==> src/rtl/lsu_align_if.sv <==
// lsu_align_if: core request/response and data-memory port bundle for lsu_align.
interface lsu_align_if;
    logic        req_valid;
    logic        req_ready;
    logic        req_we;
    logic [2:0]  req_funct3;
    logic [31:0] req_addr;
    logic [31:0] req_wdata;
    logic        resp_valid;
    logic [31:0] resp_rdata;
    logic        resp_err;
    logic        mem_rd;
    logic [3:0]  mem_we;
    logic [2:0]  mem_load_select;
    logic [31:0] mem_addr;
    logic [31:0] mem_wdata;
    logic [31:0] mem_rdata;
    modport slave (
        input  req_valid, req_we, req_funct3, req_addr, req_wdata, mem_rdata,
        output req_ready, resp_valid, resp_rdata, resp_err,
        output mem_rd, mem_we, mem_load_select, mem_addr, mem_wdata
    );
    modport master (
        output req_valid, req_we, req_funct3, req_addr, req_wdata, mem_rdata,
        input  req_ready, resp_valid, resp_rdata, resp_err,
        input  mem_rd, mem_we, mem_load_select, mem_addr, mem_wdata
    );
endinterface

==> src/rtl/lsu_align.sv <==
// lsu_align: load/store alignment unit; splits misaligned accesses into two word accesses.
// Define LSU_MISALIGN_SPLIT_EN to split misaligned accesses instead of rejecting them.
module lsu_align #(
    parameter int IO_SEL_BIT = 20
) (
    input logic        clk,
    input logic        rst,
    lsu_align_if.slave bus
);
    typedef enum logic [1:0] {IDLE, ACC0, ACC1, RESP} state_t;
    state_t      state, state_nx;
    logic        we_q, err_q;
    logic [2:0]  f3_q;
    logic [31:0] addr_q, wdata_q, lo_q;
    logic        accept, bad_f3, mis, reject, split, split_ok;
    logic [3:0]  m4;
    logic [7:0]  mask;
    logic [31:0] wa, ld_sh, ext;
    logic [63:0] wsh;

    function automatic logic [2:0] span(input logic [1:0] sz, input logic [1:0] o);
        return {1'b0, o} + (sz == 2'b00 ? 3'd1 : sz == 2'b01 ? 3'd2 : 3'd4);
    endfunction

    assign accept = bus.req_valid & bus.req_ready;
    assign bad_f3 = (bus.req_funct3[1:0] == 2'b11) | (bus.req_funct3[2] & bus.req_funct3[1])
                  | (bus.req_we & bus.req_funct3[2]);
    assign mis    = span(bus.req_funct3[1:0], bus.req_addr[1:0]) > 3'd4;
    assign split  = span(f3_q[1:0], addr_q[1:0]) > 3'd4;
`ifdef LSU_MISALIGN_SPLIT_EN
    // The ROM/IO region cannot tolerate the two-access split.
    assign reject   = bad_f3 | (mis & bus.req_addr[IO_SEL_BIT]);
    assign split_ok = split;
`else
    assign reject   = bad_f3 | mis;
    assign split_ok = 1'b0;
`endif

    always_ff @(posedge clk or posedge rst) begin
        if (rst)
            state <= IDLE;
        else
            state <= state_nx;
    end

    always_ff @(posedge clk or posedge rst) begin
        if (rst) begin
            we_q    <= 1'b0;
            err_q   <= 1'b0;
            f3_q    <= 3'b000;
            addr_q  <= 32'h0;
            wdata_q <= 32'h0;
            lo_q    <= 32'h0;
        end else begin
            if (accept) begin
                we_q    <= bus.req_we;
                err_q   <= reject;
                f3_q    <= bus.req_funct3;
                addr_q  <= bus.req_addr;
                wdata_q <= bus.req_wdata;
            end
            if (state == ACC1)
                lo_q <= bus.mem_rdata;
        end
    end

    always_comb begin
        state_nx = state == IDLE ? (accept ? (reject ? RESP : ACC0) : IDLE)
                 : state == ACC0 ? (split_ok ? ACC1 : RESP)
                 : state == ACC1 ? RESP : IDLE;
    end

    always_comb begin
        wa    = {addr_q[31:2], 2'b00};
        m4    = f3_q[1:0] == 2'b00 ? 4'b0001 : f3_q[1:0] == 2'b01 ? 4'b0011 : 4'b1111;
        mask  = {4'b0000, m4} << addr_q[1:0];
        wsh   = {32'h0, wdata_q} << {addr_q[1:0], 3'b000};
        // Second word (if any) is on mem_rdata in RESP; the first was parked in lo_q.
        ld_sh = 32'({split ? bus.mem_rdata : 32'h0, split ? lo_q : bus.mem_rdata} >> {addr_q[1:0], 3'b000});
        ext   = f3_q[1:0] == 2'b00 ? {{24{~f3_q[2] & ld_sh[7]}}, ld_sh[7:0]}
              : f3_q[1:0] == 2'b01 ? {{16{~f3_q[2] & ld_sh[15]}}, ld_sh[15:0]} : ld_sh;
        bus.req_ready       = (state == IDLE) & ~rst;
        bus.mem_load_select = 3'b010;
        bus.mem_rd          = (state == ACC0) | (state == ACC1);
        bus.mem_addr        = state == ACC0 ? wa : state == ACC1 ? wa + 32'd4 : 32'h0;
        bus.mem_we          = ~we_q ? 4'b0000 : state == ACC0 ? mask[3:0] : state == ACC1 ? mask[7:4] : 4'b0000;
        bus.mem_wdata       = ~we_q ? 32'h0 : state == ACC0 ? wsh[31:0] : state == ACC1 ? wsh[63:32] : 32'h0;
        bus.resp_valid      = state == RESP;
        bus.resp_err        = (state == RESP) & err_q;
        bus.resp_rdata      = (state == RESP) & ~we_q & ~err_q ? ext : 32'h0;
    end
endmodule

==> src/flat_wrapper.sv <==
// flat-port wrapper written by rule: the top's interface ports become plain ports
module lsu_align_flat 
#(
    parameter int IO_SEL_BIT = 20
)
  (clk, rst, bus_req_valid, bus_req_we, bus_req_funct3, bus_req_addr, bus_req_wdata, bus_mem_rdata, bus_req_ready, bus_resp_valid, bus_resp_rdata, bus_resp_err, bus_mem_rd, bus_mem_we, bus_mem_load_select, bus_mem_addr, bus_mem_wdata);
  lsu_align_if bus_i ();
  input logic clk;
  input logic rst;
  input wire logic [$bits(bus_i.req_valid)-1:0] bus_req_valid;
  input wire logic [$bits(bus_i.req_we)-1:0] bus_req_we;
  input wire logic [$bits(bus_i.req_funct3)-1:0] bus_req_funct3;
  input wire logic [$bits(bus_i.req_addr)-1:0] bus_req_addr;
  input wire logic [$bits(bus_i.req_wdata)-1:0] bus_req_wdata;
  input wire logic [$bits(bus_i.mem_rdata)-1:0] bus_mem_rdata;
  output wire logic [$bits(bus_i.req_ready)-1:0] bus_req_ready;
  output wire logic [$bits(bus_i.resp_valid)-1:0] bus_resp_valid;
  output wire logic [$bits(bus_i.resp_rdata)-1:0] bus_resp_rdata;
  output wire logic [$bits(bus_i.resp_err)-1:0] bus_resp_err;
  output wire logic [$bits(bus_i.mem_rd)-1:0] bus_mem_rd;
  output wire logic [$bits(bus_i.mem_we)-1:0] bus_mem_we;
  output wire logic [$bits(bus_i.mem_load_select)-1:0] bus_mem_load_select;
  output wire logic [$bits(bus_i.mem_addr)-1:0] bus_mem_addr;
  output wire logic [$bits(bus_i.mem_wdata)-1:0] bus_mem_wdata;
  assign bus_i.req_valid = bus_req_valid;
  assign bus_i.req_we = bus_req_we;
  assign bus_i.req_funct3 = bus_req_funct3;
  assign bus_i.req_addr = bus_req_addr;
  assign bus_i.req_wdata = bus_req_wdata;
  assign bus_i.mem_rdata = bus_mem_rdata;
  assign bus_req_ready = bus_i.req_ready;
  assign bus_resp_valid = bus_i.resp_valid;
  assign bus_resp_rdata = bus_i.resp_rdata;
  assign bus_resp_err = bus_i.resp_err;
  assign bus_mem_rd = bus_i.mem_rd;
  assign bus_mem_we = bus_i.mem_we;
  assign bus_mem_load_select = bus_i.mem_load_select;
  assign bus_mem_addr = bus_i.mem_addr;
  assign bus_mem_wdata = bus_i.mem_wdata;
  lsu_align #(.IO_SEL_BIT(IO_SEL_BIT)) u_core (.clk(clk), .rst(rst), .bus(bus_i));
endmodule
==> config.mk <==
export PLATFORM = asap7
export DESIGN_NAME = lsu_align_flat
export DESIGN_NICKNAME = d
export VERILOG_FILES = /design/src/rtl/lsu_align_if.sv /design/src/rtl/lsu_align.sv /design/src/flat_wrapper.sv
export SDC_FILE = /design/constraint.sdc
export NUM_CORES = 1
export LEC_CHECK = 0
export BUFFER_PORTS_ARGS = -buffer_cell BUFx3_ASAP7_75t_R
export CAP_MARGIN = 0
export CELL_PAD_IN_SITES_DETAIL_PLACEMENT = 0
export CELL_PAD_IN_SITES_GLOBAL_PLACEMENT = 2
export CORE_UTILIZATION = 38
export CORNER = WC
export CTS_CLUSTER_DIAMETER = 10
export DETAILED_ROUTE_END_ITERATION = 10
export PLACE_DENSITY_LB_ADDON = 0.1
export SYNTH_ARGS = -nofsm -noshare
export SYNTH_HDL_FRONTEND = slang
export SYNTH_SLANG_ARGS = --single-unit
export TNS_END_PERCENT = 100
==> constraint.sdc <==
# times in ps, capacitances in fF
create_clock -name clk -period 1560 [get_ports clk]
set_input_delay 0 -clock clk [delete_from_list [all_inputs] [get_ports clk]]
set_output_delay 0 -clock clk [all_outputs]
set_load 1 [all_outputs]
# [Word level (Yosys, flattened, before mapping)]
# Index checks and enable logic that the tools add are counted.
[op_classes] magnitude_cmp=2 shift=3 muxes=24 n_bitwise=17 addsub=3 n_eq_ne=6 n_reduce_logical=3
[op_table] operator="two-way mux 32 bit" n=10
[op_table] operator="<< shifter 32 x 5 -> 64 bit" n=1
[op_table] operator=">> shifter 64 x 5 -> 32 bit" n=1
[op_table] operator="adder 32 x 3 -> 32 bit, second input constant" n=1
[op_table] operator="two-way mux 4 bit" n=5
[op_table] operator="two-way mux 3 bit" n=4
[op_table] operator="two-way mux 2 bit" n=5
[op_table] operator="bitwise AND 1 bit" n=9
[op_table] operator="<< shifter 4 x 2 -> 8 bit" n=1
[op_table] operator="adder 2 x 3 -> 3 bit" n=2
[op_table] operator="equality test 2 x 1 -> 1 bit, second input constant" n=3
[op_table] operator="equality test 2 bit, second input constant" n=3
[op_table] operator="greater-than comparator 3 bit, second input constant" n=2
[op_table] operator="zero test 2 bit" n=3
[op_table] operator="inverter 1 bit" n=4
[op_table] operator="OR 1 bit" n=4
[totals] ff_bits=103 output_inout_bits=107 input_bits=103 wordCells=65

# [Longest topological paths before layout]
# Gate-level depths: netlist of the first run.
[depth] ltp_word=11 ltp_mapped=10 depth_no_buf=6

# [Worst setup path after synthesis of the first run]
# OpenSTA, ideal clock, no wires.
[synth_timing] path_type="input to register" start="input rst" end="register u_core.addr_q[0]" required_time_ps=1548.1 path_buffers=3 arrival_ps=851.3 path_stages=7 setup_time_ps=11.9 slack_ps=696.8 path_cell_list="INVx1 > AND3x1 > BUFx2 > NAND2x1 > BUFx2 > BUFx2 > OA21x2"
[synth_between] elab_chain_len=3
[synth_lines] item="start, declared" line_no="flat_wrapper.sv:9" text="input logic rst;"
[synth_lines] item="inverter 1 bit" line_no="lsu_align.sv:82" text="bus.req_ready = (state == IDLE) & ~rst;"
[synth_lines] item="bitwise AND 1 bit" line_no="lsu_align.sv:82"
[synth_lines] item="named net bus_req_ready" line_no="flat_wrapper.sv:16" text="output wire logic [$bits(bus_i.req_ready)-1:0] bus_req_ready;"
[synth_lines] item="bitwise AND 1 bit" line_no="lsu_align.sv:25" text="assign accept = bus.req_valid & bus.req_ready;"
[synth_lines] item="end signal, assigned" line_no="lsu_align.sv:59" text="addr_q <= bus.req_addr;"
[synth_lines] item="end, declared" line_no="lsu_align.sv:14" text="logic [31:0] addr_q, wdata_q, lo_q;"
# The timed path passes the listed nets, and every way through them passes these cells.
# A chain may end at the register's enable or synchronous reset.

# [Worst setup path after layout of the first run]
[layout_timing] start="register u_core.addr_q[0]" end="output bus_resp_rdata[30]"
[layout_between] elab_chain_len=8 word_cells_on_any_way=10 classes_between="add/sub (1); order compare (1); shift (1); mux (5); bitwise (2)"
[layout_lines] item="adder 2 x 3 -> 3 bit" line_no="lsu_align.sv:22" text="return {1'b0, o} + (sz == 2'b00 ? 3'd1 : sz == 2'b01 ? 3'd2 : 3'd4);"
[layout_lines] item="greater-than comparator 3 bit" line_no="lsu_align.sv:29" text="assign split = span(f3_q[1:0], addr_q[1:0]) > 3'd4;"
[layout_lines] item="two-way mux 32 bit" line_no="lsu_align.sv:79" text="ld_sh = 32'({split ? bus.mem_rdata : 32'h0, split ? lo_q : bus.mem_rdata} >> {addr_q[1:0], 3'b000});"
[layout_lines] item=">> shifter 64 x 5 -> 32 bit (*)" line_no="lsu_align.sv:79"
[layout_lines] item="bitwise AND 1 bit" line_no="lsu_align.sv:81" text=": f3_q[1:0] == 2'b01 ? {{16{~f3_q[2] & ld_sh[15]}}, ld_sh[15:0]} : ld_sh;"
[layout_lines] item="two-way mux 32 bit" line_no="lsu_align.sv:81"
[layout_lines] item="two-way mux 32 bit (*)" line_no="lsu_align.sv:80" text="ext = f3_q[1:0] == 2'b00 ? {{24{~f3_q[2] & ld_sh[7]}}, ld_sh[7:0]}"
[layout_lines] item="two-way mux 32 bit (*)" line_no="lsu_align.sv:90" text="bus.resp_rdata = (state == RESP) & ~we_q & ~err_q ? ext : 32'h0;"
[layout_lines] item="end, declared" line_no="flat_wrapper.sv:18" text="output wire logic [$bits(bus_i.resp_rdata)-1:0] bus_resp_rdata;"
# Mark *: on every way between the ends. The rest lies on a longest branch, timed or not.

==> results.md, run 1 <==
* Post-DRT Antenna Nets at 0
* Worst path arrival time at 962 ps
* Peak supply drop at 0.00121 V
* CP peak stage delay at 199 ps
* FF+latch count, synth at 102
* Combinational fraction of design power at 0.690
* Outcome: completed
* Share of layout cells above drive strength 1 at 0.624
* Synth async-reset ratio at 1.00
* GRT Total Usage at 0.109
* Cell Rows at 65
* Final hold violation count at 0
* Mean Syn Cell Area at 0.128 um^2
* Pin count of the biggest net entering global routing at 80
* GRT overflow at 0
* N_diodes at 0
* Die ar. at 393 um^2
* Average wire per cell in the routed design at 2.17 um
* Final Setup Violations at 0
* Clock latency on the worst-skew pair at 105 ps
* Placed insts at 1297
* GP Congestion at 0.539
* Nets at 1670
* Seq/Total Area, Yosys at 0.320
* Warnings from Yosys at 1
* DRC at 0
* IO Port Bufs at 204
* Post-route insts no fill at 1702
* Synth Instances at 941
* Pwr/cell area at 3560 nW/um^2
* Clock Sinks at 102
* Pre-CTS setup slack at 738 ps
* Switching pwr at 244 uW
* Vias at 11600
* Avg Vias per Cell at 6.82
* Worst path buffer plus inverter count at 3
* Slew headroom at 0.111
* FILL cells at 1780
* Pre-Repair DR Iteration Count at 4
* Clock root buffer master: BUFx4
* Critical-path top delay cell: DFFASRHQNx1
* # IOs at 210
* Max-cap viol count at 0
* Setup slack after layout at 598 ps
* Sw Ratio at 0.401
* Post-CTS sizing at 0
* Cell leakage power at 1980 nW
* Fin crit period at 962 ps
* H-tree Lvls at 3
* CTS tree: built
* Final cycle utilization of the critical path at 0.616
* Flop pwr share at 0.248
* Layout area overhead at 41.5%
* Setup Skew at 8.51 ps
* Initial core utilization at 0.388
* Worst-path clk slew at 50 ps
* HP Class: primary input to flop
* CTS buffer count at 9
* Worst EP required at 1560 ps
* Drt total wl at 3690 um
* Worst Setup Start Kind: flop
* Clock network power share at 0.062
* Worst path top cell family by delay: buffers and inverters
* Crit Path Class: flop to primary output
* Die span in x at 19.8 um
* Number of global-route vias before repair at 10100
* Core area at 312 um^2
* Top_reg_cell synth: DFFASRHQNx1
* Post-DP HPWL at 2470 um
* Iter 0 DRT Violations at 291
* RSZ-0062 raised after global routing: false
* Hold WS at 9.04 ps
* Clock Tree Buf Depth at 2
* CP Max Fanout at 73
* Max Clk Rate at 1040 MHz
* Post-synth cell types at 39
* CP dominant cell by count: BUFx3
* Internal power at 362 uW
* Setup_tns at 0 ps
* Netlist Area Pre-Place at 121 um^2
* Count of final max-slew check failures at 0
* First-pass GRT wire length at 5400 um
* Slew @ Worst Pin at 284 ps
* Worst path cell trace: BUFx3 -> INVx3 -> AND4x1 -> OR3x1 -> AO222x2 -> AO21x2 -> OA21x2 -> BUFx3
* CP Capture Type: primary output
* Die height at 19.8 um
timing repair:
item,4_1_cts,5_1_grt
hold buffers,264,125
setup buffers,0,0
endpoints found under the hold margin,125,99
cells in the final DEF, fill, tap and decap left out, types with 2 or more instances in the layout:
cell / n
BUFx5: 3
BUFx2: 397
AO22x1: 2
OA33x2: 9
OR5x2: 3
AND2x4: 2
AO221x1: 19
OR4x2: 5
BUFx4: 9
OR2x2: 13
AO21x1: 87
AND3x1: 21
OA222x2: 8
OR5x1: 6
OR4x1: 6
XOR2x2: 15
OA211x2: 42
AND2x2: 88
TIEHIx1: 103
OAI21x1: 9
OA21x2: 147
CKINVDCx6p67: 2
TIELOx1: 4
BUFx3: 206
OA22x2: 17
XNOR2x2: 2
NOR2x1: 55
DFFASRHQNx1: 102
INVx4: 2
NAND2x1: 124
INVx1: 10
AOI21x1: 12
OR3x1: 27
AND4x1: 2
registers in the layout, summed over array words and instances, names as in the netlist:
signal,cells
u_core.f3_q,3
u_core.wdata_q,32
u_core.err_q,1
u_core.lo_q,31
u_core.state,2
u_core.we_q,1
u_core.addr_q,32
kinds of logic (layout without fill, tap and decap cells):
| family | Yosys count | in the layout | share of synthesized area |
|---|---|---|---|
| DFF | 102 | 102 | 0.320 |
| AOI/OAI and AO/OA | 357 | 357 | 0.322 |
| other | 2 | 107 | 0.000724 |
| and+or+nand+nor | 354 | 354 | 0.263 |
| xor gates and xnor gates | 17 | 17 | 0.0226 |
| buffers and inverters | 109 | 635 | 0.0719 |
stage by stage:
stage	area (um^2)	power, mW	util
after global placement	140	0.527	0.450
after CTS	162	0.599	0.519
after floorplan	125	0.455	-
after global routing	171	0.634	0.549
final	171	0.609	0.549
after detailed placement	140	0.526	0.450
cell type report:
cell class | instances | area, um^2 | area share
Clock buffer | 11 | 1.30 | 0.00759
Multi-Input combinational cell | 728 | 73.4 | 0.429
Timing Repair Buffer | 606 | 47.3 | 0.277
Inverter | 13 | 0.656 | 0.00384
Clock inverter | 5 | 1.21 | 0.00708
Sequential cell | 102 | 38.7 | 0.226
Tie cell | 107 | 4.68 | 0.0274
Tap cell | 130 | 3.79 | 0.0222
cell usage after synthesis (2+ instances only):
cell,count,area share
AND2x2,88,0.064
AND2x4,2,0.0024
AND3x1,21,0.015
AND4x1,2,0.0017
AO21x1,87,0.063
AO221x1,19,0.023
AO22x1,2,0.0022
AOI21x1,12,0.012
BUFx2,79,0.048
BUFx3,4,0.0029
BUFx6f,12,0.014
DFFASRHQNx1,102,0.32
INVx1,13,0.0047
NAND2x1,124,0.090
NOR2x1,55,0.040
OA211x2,42,0.041
OA21x2,147,0.12
OA222x2,8,0.012
OA22x2,17,0.021
OA33x2,9,0.011
OAI21x1,9,0.0087
OR2x2,13,0.0094
OR3x1,27,0.020
OR4x1,6,0.0051
OR4x2,5,0.0048
OR5x1,6,0.0058
OR5x2,3,0.0033
XNOR2x2,2,0.0027
XOR2x2,15,0.020
worst min-delay path, stage by stage:
cell	delay, ps
BUFx2	23
BUFx3	28
BUFx2	29
OA21x2	34
BUFx2	27
per-layer routing:
layer | up-vias | track usage | wire length [um] | part of all wire
M1 | 4476 | - | - | -
M2 | 6417 | 0.251 | 1460 | 0.39
M3 | 587 | 0.221 | 1850 | 0.50
M4 | 122 | 0.0330 | 276 | 0.075
M5 | 0 | 0.0244 | 113 | 0.031
M6 | 0 | 0 | 0 | 0
M7 | - | 0 | 0 | 0
worst paths after layout:
check | startpoint | to | slack, ps | cells past startpoint
hold reg to reg | u_core.err_q$_DFFE_PP0P_ | u_core.err_q$_DFFE_PP0P_ | 110 | 2
max in group asynchronous | rst | u_core.lo_q[10]$_DFFE_PP0P_ | 1457 | 5
setup reg to reg | u_core.state[1]$_DFF_PP0_ | u_core.wdata_q[16]$_DFFE_PP0P_ | 818 | 5
hold / removal | bus_mem_rdata[19] | u_core.lo_q[19]$_DFFE_PP0P_ | 9 | 5
min in group asynchronous | rst | u_core.lo_q[29]$_DFFE_PP0P_ | 12 | 5
setup / recovery | u_core.addr_q[0]$_DFFE_PP0P_ | bus_resp_rdata[30] | 598 | 8
power groups by stage:
stage | clock network (mW) | logic (mW) | registers [mW]
2_1_floorplan | 0 | 0.317 | 0.138
3_3_place_gp | 0 | 0.374 | 0.153
3_5_place_dp | 0 | 0.374 | 0.152
4_1_cts | 0.0385 | 0.410 | 0.151
5_1_grt | 0.0404 | 0.439 | 0.154
6_report | 0.0377 | 0.420 | 0.151
No activity file was read; power rests on OpenSTA's default activity.
==> run 2, diff against run 1 <==
--- a/config.mk
+++ b/config.mk
@@ -5,11 +5,12 @@
 export SDC_FILE = /design/constraint.sdc
 export NUM_CORES = 1
 export LEC_CHECK = 0
+export ABC_AREA = 1
 export BUFFER_PORTS_ARGS = -buffer_cell BUFx3_ASAP7_75t_R
 export CAP_MARGIN = 0
 export CELL_PAD_IN_SITES_DETAIL_PLACEMENT = 0
 export CELL_PAD_IN_SITES_GLOBAL_PLACEMENT = 2
-export CORE_UTILIZATION = 38
+export CORE_UTILIZATION = 32
 export CORNER = WC
 export CTS_CLUSTER_DIAMETER = 10
 export DETAILED_ROUTE_END_ITERATION = 10
==> constraint.sdc (replaced) <==
# times in ps, capacitances in fF
create_clock -name clk -period 820 [get_ports clk]
set_input_delay 0 -clock clk [delete_from_list [all_inputs] [get_ports clk]]
set_output_delay 0 -clock clk [all_outputs]
set_load 1 [all_outputs]
==> run 2 against run 1 <==
Power grew 70%. Setup slack lost 540 ps. Critical path type unchanged. Core utilization shrank 9.3 points. Cell count grew 9.3%. Sequential share of layout area shrank 0.80 points. Synthesized area grew 5.9%. Register-to-register slack lost 610 ps. Flip-flop and latch count grew 1. Hold slack lost 7.5 ps. Critical endpoint is now bus_resp_rdata[27].
==> results.md, run 2 <==
* Fin crit period at 759 ps
* First-pass GRT wire length at 6380 um (+18%)
* Setup slack after layout at 60.7 ps (-538 ps)
* Top_reg_cell synth: DFFASRHQNx1
* Setup Skew at 7.25 ps (-1.26 ps)
* Share of the synthesized area in the top cell type at 0.305 (-0.0149)
* GP Congestion at 0.553 (+2.6%)
* # Post-CTS Setup Buffers at 0 (unchanged)
* Post-route insts no fill at 1861 (+9.3%)
* Number of global-route vias before repair at 11500 (+14%)
* Clock latency on the worst-skew pair at 107 ps (about the same)
* Worst Setup Start Kind: flop
* # IOs at 210 (unchanged)
* CP peak stage delay at 126 ps (-73 ps)
* Setup_tns at 0 ps (unchanged)
* Pre-CTS setup slack at 187 ps (-551 ps)
* Fin util at 0.456 (-0.0927)
* Vias at 12700 (+9.4%)
* Max-cap viol count at 0 (unchanged)
* FF+latch count, synth at 103 (+0.98%)
* Most common cell in the netlist: AO21x1
* Die span in x at 22 um (+11%)
* Worst path cell trace: BUFx2 -> INVx4 -> BUFx3 -> OAI21x1 -> AOI21x1 -> NOR2x2 -> AOI21x1 -> BUFx3
* Pre-Repair DR Iteration Count at 4 (unchanged)
* Placed insts at 1465 (+13%)
* Hold WS at 1.51 ps (-7.53 ps)
* Power Total at 1.03 mW (+70%)
* Worst path arrival time at 759 ps (-202 ps)
* H-tree Lvls at 3 (unchanged)
* Count of final max-slew check failures at 0 (unchanged)
* Netlist Area Pre-Place at 128 um^2 (+5.9%)
* Placed cell areas at 149 um^2 (+6.6%)
* Outcome: completed
* Crit Path Class: flop to primary output
* Cell Rows at 73 (+12%)
* Avg Vias per Cell at 6.82 (about the same)
* GRT Total Usage at 0.106 (-0.00255)
* Synth cell count leaders: AO21x1, NOR2x1, DFFASRHQNx1, AND3x1, AOI21x1
* Final Setup Violations at 0 (unchanged)
* Main area contributors after synthesis: DFFASRHQNx1, AO21x1, AOI21x1, NOR2x1, AND3x1
* Warnings from Yosys at 1 (unchanged)
* CTS tree: built
* Final instance area at 179 um^2 (+4.7%)
* Largest regs: u_core.addr_q: 32 flops, u_core.lo_q: 32 flops, u_core.wdata_q: 32 flops
* Slew @ Worst Pin at 256 ps (-28.9 ps)
* Die ar. at 484 um^2 (+23%)
* Peak supply drop at 0.00256 V (+110%)
* Initial core utilization at 0.326 (-0.0617)
* Pin count of the biggest net entering global routing at 62 (-23%)
* Most common library cell in the layout ignoring fill and taps: BUFx2
* Post-DP HPWL at 2970 um (+20%)
* Worst path buffer plus inverter count at 4 (+1)
* DRC at 0 (unchanged)
* Core area at 393 um^2 (+26%)
* Share of layout cells above drive strength 1 at 0.429 (-0.195)
* RSZ-0062 raised after global routing: false
* Worst EP required at 820 ps (-740 ps)
* Mean Syn Cell Area at 0.119 um^2 (-7.4%)
* Post-DRT Antenna Nets at 0 (unchanged)
* Worst-path clk slew at 50 ps (about the same)
* Clock Tree Buf Depth at 2 (unchanged)
* GRT overflow at 0 (unchanged)
* Slew headroom at 0.201 (+0.0903)
* Seq/Total Area, Yosys at 0.305 (-0.0149)
* Iter 0 DRT Violations at 181 (-38%)
* Worst path top cell family by delay: buffers and inverters
* Hold buffers post-CTS at 298 (+13%)
* Cell taking the most area after synthesis: DFFASRHQNx1
* CTS buffer count at 9 (unchanged)
* Synth Instances at 1076 (+14%)
* Nets at 1813 (+8.6%)
* IO Port Bufs at 204 (unchanged)
* N_diodes at 0 (unchanged)
* Final hold violation count at 0 (unchanged)
* Clock root buffer master: BUFx4
* Synth async-reset ratio at 1.00 (unchanged)
* CP Max Fanout at 41 (-44%)
* Cell leakage power at 2090 nW (+5.6%)
* Final cycle utilization of the critical path at 0.926
* CP Capture Type: primary output
* Pwr/cell area at 5770 nW/um^2 (+62%)
* Layout area overhead at 39.9%
* Post-synth cell types at 36 (-7.7%)
* Critical-path top delay cell: DFFASRHQNx1
* Most frequent cells in the layout: BUFx2, BUFx3, AO21x1
* Drt total wl at 4310 um (+17%)
* Average wire per cell in the routed design at 2.32 um (+6.8%)
* HP Class: primary input to async pin
* Cells on worst reg2reg path at 5 (unchanged)
* CP Depth at 8 (unchanged)
* Max Clk Rate at 1320 MHz
* Die height at 22 um (+11%)
* Clock Sinks at 103 (+0.98%)
==> run 2: area by class of cell <==
type / count / area (um^2)
clock inverter: 5 / 0.467
tie: 108 / 4.72
timing repair buffer: 606 / 47.4
multi-input combinational: 795 / 77.7
inverter: 87 / 4.11
tap: 146 / 4.26
clock buffer: 11 / 1.33
fill: 2382 / 214
sequential: 103 / 39.0
==> run 2: tightest hold or removal path, cell delays in order <==
cell and delay (ps):
BUFx2 23, BUFx3 24, BUFx2 31, INVx5 17, BUFx8 66
==> run 2: where the power goes <==
group / leakage [nW] / internal (mW) / switching (mW)
registers: 238 / 0.196 / 0.0586
logic: 1820 / 0.323 / 0.381
clock network: 31.1 / 0.0265 / 0.0454
total: 2090 / 0.545 / 0.485
==> run 2: logic make-up (layout without fill, tap and decap cells) <==
group / Yosys count / after routing / share of synthesized area
compound gates: 406 / 406 / 0.326
xor+xnor: 1 / 1 / 0.00125
buf+inv: 176 / 709 / 0.0876
flops: 103 / 103 / 0.305
other cells: 2 / 108 / 0.000683
simple gates: 388 / 388 / 0.279
==> run 2: final timing paths <==
kind,from,end,slack (ps)
hold reg to reg,u_core.addr_q[31]$_DFFE_PP0P_,u_core.addr_q[31]$_DFFE_PP0P_,110
setup reg to reg,u_core.state[0]$_DFF_PP0_,u_core.addr_q[3]$_DFFE_PP0P_,208
max in group asynchronous,rst,u_core.lo_q[5]$_DFFE_PP0P_,739
hold / removal,rst,u_core.addr_q[6]$_DFFE_PP0P_,2
min in group clk,bus_req_addr[31],u_core.addr_q[31]$_DFFE_PP0P_,8
setup / recovery,u_core.addr_q[1]$_DFFE_PP0P_,bus_resp_rdata[27],61
==> run 2: metal layers <==
metal | vias up | routed length (um) | track usage | share of wire
M1 | 4836 | - | - | -
M5 | 0 | 128 | 0.0303 | 0.030
M6 | 0 | 0 | 0 | 0
M2 | 7144 | 1770 | 0.251 | 0.41
M7 | - | 0 | 0 | 0
M4 | 115 | 307 | 0.0263 | 0.071
M3 | 597 | 2100 | 0.211 | 0.49
